==> src/rtl/rgb_pkg.sv <==
// Shared colour types for the RGB LED path: colour-triple struct and helpers.
package rgb_pkg;

    typedef struct packed {
        logic r;
        logic g;
        logic b;
    } rgb_t;

    localparam rgb_t RGB_OFF = rgb_t'(3'b000);

    // Gate every channel of a colour with a single enable (the PWM "on" phase).
    function automatic rgb_t rgb_mask(input rgb_t color, input logic enable);
        rgb_t result;
        result.r = color.r & enable;
        result.g = color.g & enable;
        result.b = color.b & enable;
        return result;
    endfunction

endpackage

==> src/rtl/rgb_glitch_filter.sv <==
// Accepts a colour only after it has been sampled unchanged for STABLE_CYCLES clocks.
module rgb_glitch_filter
    import rgb_pkg::*;
#(
    parameter int STABLE_CYCLES = 4
) (
    input  logic clk,
    input  logic rst_n,
    input  rgb_t in,
    output rgb_t stable
);

    localparam int CNT_BITS = (STABLE_CYCLES > 1) ? $clog2(STABLE_CYCLES) : 1;
    localparam logic [CNT_BITS-1:0] CNT_LAST = CNT_BITS'(STABLE_CYCLES - 1);

    rgb_t                cand_r;
    rgb_t                stable_r;
    logic [CNT_BITS-1:0] cnt_r;

    // Candidate tracking with a saturating run-length counter; a new value restarts the count.
    always_ff @(posedge clk or negedge rst_n) begin
        if (!rst_n) begin
            cand_r <= RGB_OFF;
            cnt_r  <= CNT_BITS'(0);
        end else if (in != cand_r) begin
            cand_r <= in;
            cnt_r  <= CNT_BITS'(0);
        end else if (cnt_r != CNT_LAST) begin
            cand_r <= cand_r;
            cnt_r  <= cnt_r + CNT_BITS'(1);
        end else begin
            cand_r <= cand_r;
            cnt_r  <= cnt_r;
        end
    end

    // Promote the candidate once its run has reached the required length.
    always_ff @(posedge clk or negedge rst_n) begin
        if (!rst_n) begin
            stable_r <= RGB_OFF;
        end else if (cnt_r == CNT_LAST) begin
            stable_r <= cand_r;
        end else begin
            stable_r <= stable_r;
        end
    end

    assign stable = stable_r;

endmodule

==> src/rtl/rgb_led_driver.sv <==
// Filters decoder colour levels and drives three LED channels with a brightness PWM,
// updating colour and duty only at PWM period boundaries.
module rgb_led_driver
    import rgb_pkg::*;
#(
    parameter int CNT_W         = 8,
    parameter int STABLE_CYCLES = 4
) (
    input  logic             clk,
    input  logic             rst_n,
    input  logic             r_in,
    input  logic             g_in,
    input  logic             b_in,
    input  logic [CNT_W-1:0] brightness,
    output logic             led_r,
    output logic             led_g,
    output logic             led_b,
    output logic             period_start,
    output logic             color_changed
);

    localparam logic [CNT_W-1:0] PWM_LAST = {CNT_W{1'b1}};

    rgb_t             in_s;
    rgb_t             stable_s;
    rgb_t             drive_s;
    rgb_t             color_q_r;
    logic [CNT_W-1:0] pwm_cnt_r;
    logic [CNT_W-1:0] duty_q_r;
    logic             color_changed_r;
    logic             wrap_s;
    logic             on_s;

    // Pack the decoder levels into the colour struct.
    always_comb begin
        in_s   = RGB_OFF;
        in_s.r = r_in;
        in_s.g = g_in;
        in_s.b = b_in;
    end

    rgb_glitch_filter #(
        .STABLE_CYCLES(STABLE_CYCLES)
    ) u_filter (
        .clk    (clk),
        .rst_n  (rst_n),
        .in     (in_s),
        .stable (stable_s)
    );

    // Free-running PWM counter; wraps naturally at its width.
    always_ff @(posedge clk or negedge rst_n) begin
        if (!rst_n) begin
            pwm_cnt_r <= CNT_W'(0);
        end else begin
            pwm_cnt_r <= pwm_cnt_r + CNT_W'(1);
        end
    end

    assign wrap_s = (pwm_cnt_r == PWM_LAST);

    // Capture duty and colour on the wrap edge so a period is never shown half-updated.
    always_ff @(posedge clk or negedge rst_n) begin
        if (!rst_n) begin
            duty_q_r        <= CNT_W'(0);
            color_q_r       <= RGB_OFF;
            color_changed_r <= 1'b0;
        end else if (wrap_s) begin
            duty_q_r        <= brightness;
            color_q_r       <= stable_s;
            color_changed_r <= (stable_s != color_q_r);
        end else begin
            duty_q_r        <= duty_q_r;
            color_q_r       <= color_q_r;
            color_changed_r <= 1'b0;
        end
    end

    // Decode LED drive from flops only; the max duty deliberately leaves the last clock dark.
    always_comb begin
        on_s    = (pwm_cnt_r < duty_q_r);
        drive_s = rgb_mask(color_q_r, on_s);
    end

    assign led_r         = drive_s.r;
    assign led_g         = drive_s.g;
    assign led_b         = drive_s.b;
    assign period_start  = (pwm_cnt_r == CNT_W'(0));
    assign color_changed = color_changed_r;

endmodule

==> config.mk <==
export PLATFORM = asap7
export DESIGN_NAME = rgb_led_driver
export DESIGN_NICKNAME = d
export VERILOG_FILES = /design/src/rtl/rgb_pkg.sv /design/src/rtl/rgb_glitch_filter.sv /design/src/rtl/rgb_led_driver.sv
export SDC_FILE = /design/constraint.sdc
export NUM_CORES = 1
export LEC_CHECK = 0
export BUFFER_PORTS_ARGS = -buffer_cell BUFx2_ASAP7_75t_R
export CORE_ASPECT_RATIO = 0.6
export CORE_UTILIZATION = 35
export CORNER = TC
export DETAILED_ROUTE_END_ITERATION = 7
export GPL_TIMING_DRIVEN = 0
export HOLD_SLACK_MARGIN = 10.0
export SLEW_MARGIN = 40
export SYNTH_ARGS = -nofsm -noshare
export SYNTH_HDL_FRONTEND = slang
export SYNTH_HIERARCHICAL = 1
export SYNTH_MINIMUM_KEEP_SIZE = 0
export SYNTH_SLANG_ARGS = --single-unit
==> constraint.sdc <==
# times in ps, capacitances in fF
create_clock -name clk -period 781 [get_ports clk]
set_clock_uncertainty 5 [all_clocks]
set_input_delay 234.3 -clock clk [delete_from_list [all_inputs] [get_ports clk]]
set_output_delay 234.3 -clock clk [all_outputs]
set_load 1 [all_outputs]
==> results of run 1 <==
-- flip-flops by register name, indices dropped and copies added (netlist names) --
register and count:
color_q_r 3, u_filter/cand_r 3, u_filter/cnt_r 2, duty_q_r 8, u_filter/stable 3, color_changed 1, pwm_cnt_r 8
-- through the flow --
stage	hold WS [ps]	total power, µW	area, µm²
global route	58.7	55.3	24.2
finish	56.0	53.4	24.2
floorplan	50.2	34.5	21.5
detailed placement	55.8	36.7	23.9
CTS	56.2	53.8	24.2
global placement	54.6	36.7	23.9
-- area by class of cell --
cell class,instances,area [µm²],share of cell area (%)
inverter,18,0.787,3.25
tie,28,1.22,5.05
clock inverter,1,0.0729,0.301
sequential,28,10.6,43.8
timing repair buffer,17,1.24,5.11
buffer,7,0.671,2.77
tap,42,1.22,5.05
clock buffer,3,0.219,0.903
multi-input combinational,73,8.18,33.8
-- cells in the final DEF (no fill, tap or decap), types with 2 or more instances in the layout --
| cell | count |
|---|---|
| AND2x2 | 4 |
| BUFx2 | 24 |
| BUFx6f | 2 |
| DFFASRHQNx1 | 28 |
| INVx1 | 18 |
| MAJx2 | 3 |
| NAND2x1 | 15 |
| NOR2x1 | 3 |
| OA211x2 | 5 |
| OA21x2 | 17 |
| OR2x2 | 2 |
| OR3x1 | 2 |
| TIEHIx1 | 28 |
| XNOR2x2 | 4 |
| XOR2x2 | 8 |
-- worst max-delay path: stages (launching register included) --
cell and delay, ps:
DFFASRHQNx1 64, BUFx2 31, XNOR2x2 38, OA211x2 36
INVx1 9, OA211x2 30, OA21x2 23, BUFx2 18
-- worst paths after layout --
path	slack, ps	end	from	cells past startpoint
worst max-delay path	240	led_g	pwm_cnt_r[5]	7
worst min-delay path	56	pwm_cnt_r[0]	pwm_cnt_r[0]	0
worst max register to register	466	duty_q_r[5]	pwm_cnt_r[1]	7
worst min register to register	56	pwm_cnt_r[0]	pwm_cnt_r[0]	0
max in group asynchronous	552	u_filter/stable[2]	rst_n	1
min in group asynchronous	185	pwm_cnt_r[3]	rst_n	1
-- kinds of logic (layout without fill, tap and decap cells) --
| kind of cell | Yosys count | in the layout | share of synthesized area [%] |
|---|---|---|---|
| AND/OR/NAND/NOR | 31 | 31 | 14.1 |
| flip-flops | 28 | 28 | 52.2 |
| AO/OA/AOI/OAI | 26 | 26 | 13.9 |
| buffers and inverters | 25 | 46 | 7.17 |
| XOR/XNOR | 13 | 13 | 10.3 |
| adder cells (fa/ha/maj) | 3 | 3 | 1.94 |
| other | 2 | 28 | 0.430 |
-- per-layer routing --
metal / wire length [µm] / track usage [%] / vias up / part of all wire (%)
M1: - / - / 471 / -
M2: 142 / 10.7 / 651 / 47
M3: 130 / 8.12 / 39 / 43
M4: 21 / 1.78 / 9 / 6.9
M5: 10 / 1.67 / 0 / 3.3
M6: 0 / 0 / 0 / 0
M7: 0 / 0 / - / 0
-- power by group --
group	switching (µW)	internal, µW
clock	13.1	4.58
sequential	0.552	27.4
combinational	3.87	3.82
total	17.5	35.8
==> results.txt, run 1 <==
The number of max-capacitance violations reported was 0. The total wire length after detailed routing is 304 µm, and the detail-routed via count per cell is 5.39. The cell area after synthesis was 20.3 µm²; the count of buffers from port buffering was 17.

Yosys instantiated no cell more often than DFFASRHQNx1. Setup repair after global routing left no endpoint under its margin. The run finished with clean final reports.

Period utilization: 69.2%. The tools report the element type at the critical path end as a primary output. The logs give 128 for the number of instances in the synthesized netlist and 542 ps for the worst endpoint required time. The overall global routing resource usage was 4.50%; the unique cell type count in the Yosys netlist was 26. For the final core area utilization, the log shows 43.7%. The floorplan step defined a die boundary enclosing 93.6 µm². For this run, the number of standard cells in the final layout without fillers is 217. Post-CTS clock slew at the launch and capture registers of the worst setup and hold paths: 49 ps. The detailed-placement wirelength estimate was 232 µm; the number of DRC violations after detailed-routing iteration 0 was 11. The logs give 213 for the number of instances in the placed design and 0.0189 µW for the total leakage power. Once the floorplan was initialized, standard cells occupied 36.7% of the core. The via count of the first global-routing pass is 1,179, and the synthesis-stage register bit count is 28.

The commonest cells after synthesis are DFFASRHQNx1, INVx1, OA21x2, NAND2x1, XOR2x2. Summing over every cut layer, the via total after detailed routing is 1,170. Data arrives at the worst endpoint at 301 ps. The logs give 0.515 for the routability congestion estimate and 240 ps for the final worst setup slack. The floorplan core area was 55.4 µm². The tools report the post-detailed-route DRC marker count as 0. Based on the critical path, the design can be clocked at up to 1850 MHz.

By area the synthesized netlist is led by DFFASRHQNx1, OA21x2, NAND2x1. For the pin with the worst max-slew slack, the measured transition is 125 ps. The final-report max-slew violation count is 0. For this run, the number of Yosys warnings is 33.

The source-to-sink clock delay at the later pin of the worst-skew pair is 53 ps, and the top cell type's share of synthesized area is 52.2%. The worst setup path is launched from a register. The proportion of synthesized flip-flops having asynchronous set or reset works out to 100%.

The run gives 1 as the number of levels the H-tree was split into. TritonCTS built the clock tree. Die outline width: 11.8 µm. The clock passes through at most 2 buffers. The tools report the sum of negative setup slack as 0 ps.

Global routing finished with a remaining overflow of 0. For the total iterations of the first detailed-routing run, the log shows 2. Post-CTS timing repair inserted 0 buffers for setup. The tools report the number of endpoints failing setup at the final stage as 0. Clock tree synthesis selected as its root buffer the cell BUFx2. The total power density per cell area works out to 2200 nW/µm².

The number of antenna diodes in the final layout is 0. The hold violation count in the final report is 0. IR analysis of the VDD net gives a maximum drop of 782 µV. The number of nets in the layout is 189, and the die outline height is 7.91 µm. In this run the worst hold path is classified as register to register. The most area-hungry cell type in the Yosys netlist was DFFASRHQNx1. Once the clock tree was built, the resizer swapped 0 gates to a different size. The fraction of final layout cells sized beyond drive strength 1 works out to 41.1%. After detailed routing, the average wire length per cell comes to 1.40 µm.

By startpoint and endpoint, the worst setup path is classified as register to primary output. A synthesized cell averages 0.159 µm². Entering global routing, the biggest net connects 29 pins. The area growth from synthesis to layout is 19.1%.

CTS saw 28 sinks. The number of nets with antenna violations after detailed routing came out at 0. The wire length of the first global-routing pass came out at 532 µm. The normalized max-slew margin came out at 60.8%. The number of hold buffers added after cts is 0. Counting the buffers created by CTS gives 3. After filler insertion, the fill cell instance count of the layout stands at 295. Along the worst path, the maximum fanout reaches 6. For this run, the register share of the synthesized area comes to 52.2%. Worst setup timing slack at the placement stage: 307 ps. The worst path needs 541 ps of the cycle, external delays included.

Cell row count: 21. Prevailing post-synth register cell: DFFASRHQNx1. For the number of placed I/O pins, the log shows 18.
Note: power is estimated with default switching activity, not from simulation.
==> inputs of run 2 (changes only) <==
--- a/config.mk
+++ b/config.mk
@@ -5,6 +5,7 @@
 export SDC_FILE = /design/constraint.sdc
 export NUM_CORES = 1
 export LEC_CHECK = 0
+export ABC_AREA = 1
 export BUFFER_PORTS_ARGS = -buffer_cell BUFx2_ASAP7_75t_R
 export CORE_ASPECT_RATIO = 0.6
 export CORE_UTILIZATION = 35
==> constraint.sdc (replaced) <==
# times in ps, capacitances in fF
create_clock -name clk -period 444 [get_ports clk]
set_clock_uncertainty 5 [all_clocks]
set_input_delay 133.2 -clock clk [delete_from_list [all_inputs] [get_ports clk]]
set_output_delay 133.2 -clock clk [all_outputs]
set_load 1 [all_outputs]
==> results.txt, run 2 <==
The total CTS buffers was 3 (unchanged). The tools report the Yosys warning count as 33 (unchanged). The overall die area came out at 118 µm² (+26%).

The routability congestion estimate was 0.513 (-0.45%). The most used flip-flop cell after synthesis is DFFASRHQNx1. The top cell type's share of synthesized area is 39.1% (-13 points), and the pin slew with the least headroom to its limit is 131 ps (+6.15 ps).

Setup repair after global routing left no endpoint under its margin. The share of power burned in combinational logic came out at 11.7% (-2.7 points). The power consumption was 111 µW (+110%); the final antenna diode count was 0 (unchanged). DFFASRHQNx1 is the most common cell in the netlist. The cell area after synthesis came out at 27.2 µm² (+34%). The type of the tightest min-delay check was register to register.

The proportion of synthesized flip-flops having asynchronous set or reset is 100% (unchanged), and the arrival time reported for the critical path endpoint is 290 ps (-11 ps). The logs give 38.6% (+5.5 points) for the fraction of power consumed by the clock network and 37.0% (+0.28 points) for the initial core utilization. The logs give 55 ps (+2 ps) for the source-to-sink clock delay at the later pin of the worst-skew pair and 29 (unchanged) for the largest net degree at the start of global routing.

For the post-detailed-route DRC marker count, the log shows 0 (unchanged). The net switching power of the design came out at 31.9 µW (+82%). The wire length of the first global-routing pass came out at 674 µm (+27%).

The logs give 78.6 µW (+120%) for the design internal power and 58.9% (-1.9 points) for the normalized max-slew margin. The worst setup path is captured at a primary output. Number of nets with antenna violations after detailed routing: 0 (unchanged).

The number of nets in the layout came out at 217 (+15%). The per-instance average area after synthesis works out to 0.174 µm² (+9.6%). For the worst endpoint required time, the log shows 306 ps (-236 ps). The logs give 39.1% (-13 points) for the portion of the post-synthesis area used by sequential elements and 2 (unchanged) for the number of buffers on the longest clock path. The worst setup path is of the register to primary output kind. The number of endpoints failing setup at the final stage is 0 (unchanged). The final routed wire length divided by cell count came out at 1.60 µm (+14%). The tools report the cell row count as 24 (+14%). The tools report the number of placed I/O pins as 18 (unchanged). The post-CTS clock slew at the launch and capture registers of the worst setup and hold paths was 29 ps (-20 ps); the detailed-placement wirelength estimate was 318 µm (+37%). The total power density per cell area was 3520 nW/µm² (+60%); the number of levels the H-tree was split into was 1 (unchanged). The unique cell type count in the Yosys netlist is 35 (+35%). The tools report the clock tree root buffer cell as BUFx4. The number of post-CTS setup repair buffers came out at 0 (unchanged).

Total iterations of the first detailed-routing run: 3 (+1). The die outline height was 8.83 µm (+12%). The total wire length after detailed routing is 402 µm (+32%), and the time the worst path needs with I/O delays and setup is 428 ps. The run gives 0 (unchanged) as the final-report max-slew violation count. The logs give 0 (unchanged) for the number of hold buffers added after cts and 177 ps (-289 ps) for the worst reg-to-reg setup slack. The switching share of power was 28.9% (-4.0 points). Most area-hungry cell type in the Yosys netlist: DFFASRHQNx1.

The detail-routed via count per cell works out to 5.60 (+3.9%). Die outline width: 13.4 µm (+13%). TritonCTS built the clock tree. The sum of negative setup slack is 0 ps (unchanged), and the largest fanout on the critical path is 5 (-1). The number of DRC violations after detailed-routing iteration 0 was 27 (+16); the final core area utilization was 42.8% (-0.95 points). Yosys attributes the largest share of cell area to DFFASRHQNx1, NAND3x2, XOR2x2. In the synthesized netlist, the cells that appear most often are DFFASRHQNx1, INVx1, XOR2x2, NAND3x2. For the via count of the first global-routing pass, the log shows 1,342 (+14%). The largest registers in the layout are duty_q_r (8), pwm_cnt_r (8). The logs give 0.0252 µW (+33%) for the total leakage power and 0 (unchanged) for the number of gates resized after cts. The synthesis-stage register bit count is 28 (unchanged). Number of clock sinks: 28 (unchanged).

The synthesis-to-layout area growth is 15.7%. The number of max-capacitance violations reported came out at 0 (unchanged). The run gives 4.67% (+0.17 points) as the overall global routing resource usage. The via count of the routed design was 1,406 (+20%); the fraction of final layout cells sized beyond drive strength 1 was 41.9% (+0.73 points). The run gives 73.5 µm² (+33%) as the floorplan core area. The run gives 2330 MHz as the achievable frequency. The top cell types in the final layout, fill and taps aside, are DFFASRHQNx1, TIEHIx1, INVx1, BUFx2, XOR2x2.

The hold violation count in the final report was 0 (unchanged). The run finished with clean final reports. Period utilization: 96.5%.

The startpoint kind of the worst setup timing path is a register. The logs give 64.8 ps (+8.88 ps) for the worst hold margin and 156 (+22%) for the number of instances in the synthesized netlist. For the worst vdd rail ir drop, the log shows 1090 µV (+39%). The share of total power in sequential cells was 49.6% (-2.8 points); the count of buffers from port buffering was 17 (unchanged). The global-route congestion overflow total came out at 0 (unchanged).
==> run 2: changes by cell type after synthesis, moves of 3 or more <==
cell	change
NOR2x1	+9
XOR2x2	+6
NAND2x1	-12
AO21x2	+3
OA21x2	-17
NAND3x2	+13
OA211x2	-5
OAI21x1	+11
XNOR2x2	-3
INVx1	+4
NAND2x2	+10
==> run 2: logic make-up (layout without fill, tap and decap cells) <==
logic type / after synthesis / in the layout / share of synthesized area [%]
other: 2 / 28 / 0.322
adders and majority gates: 4 / 4 / 1.93
xor gates and xnor gates: 15 / 15 / 8.85
DFF: 28 / 28 / 39.1
AOI/OAI and AO/OA: 22 / 22 / 9.92
buffers and inverters: 34 / 55 / 9.07
and+or+nand+nor: 51 / 51 / 30.8
==> run 2: final timing paths <==
kind,startpoint,endpoint,cells past startpoint
setup reg to reg,pwm_cnt_r[0],duty_q_r[5],7
setup / recovery,pwm_cnt_r[6],led_g,5
hold / removal,pwm_cnt_r[0],pwm_cnt_r[0],0
max in group asynchronous,rst_n,u_filter/cand_r[1],1
hold reg to reg,pwm_cnt_r[0],pwm_cnt_r[0],0
min in group asynchronous,rst_n,u_filter/stable[2],1
==> run 2: layer usage <==
metal,routed length (µm),global-route usage (%)
M7,0,0
M6,0,0
M5,9,1.09
M4,25,1.79
M3,167,7.50
M2,200,12.5
==> run 2: layout make-up <==
cell class                      instances  area [µm²]
Tap cell                               48        1.40
Tie cell                               28        1.22
Clock buffer                            4       0.481
Fill cell                             380        42.0
Multi-Input combinational cell         92        14.0
Sequential cell                        28        10.6
Timing Repair Buffer                   17        1.24
Buffer                                 10        1.30
Inverter                               24        1.17
==> run 2: power by group through the flow <==
stage	logic (µW)	registers (µW)	clock network [µW]
6_report	13.0	54.9	42.7
5_1_grt	13.8	54.9	45.7
4_1_cts	13.0	54.9	43.6
3_5_place_dp	12.9	56.7	0
3_3_place_gp	12.8	56.7	0
2_1_floorplan	8.13	56.6	0
==> run 2: metrics by stage <==
stage          setup slack (ps)  instance area [µm²]  std cells
2_1_floorplan               113                 28.3        182
3_3_place_gp               81.2                 31.0        247
3_5_place_dp               79.1                 31.0        247
4_1_cts                    12.5                 31.4        251
5_1_grt                    3.72                 31.4        251
6_report                   15.7                 31.4        251
==> run 2: worst max-delay path: stages (launching register included) <==
cell and delay [ps]:
DFFASRHQNx1 91, XOR2x2 41, OR4x1 39, OAI21x1 24, NOR2x1 15, BUFx2 23
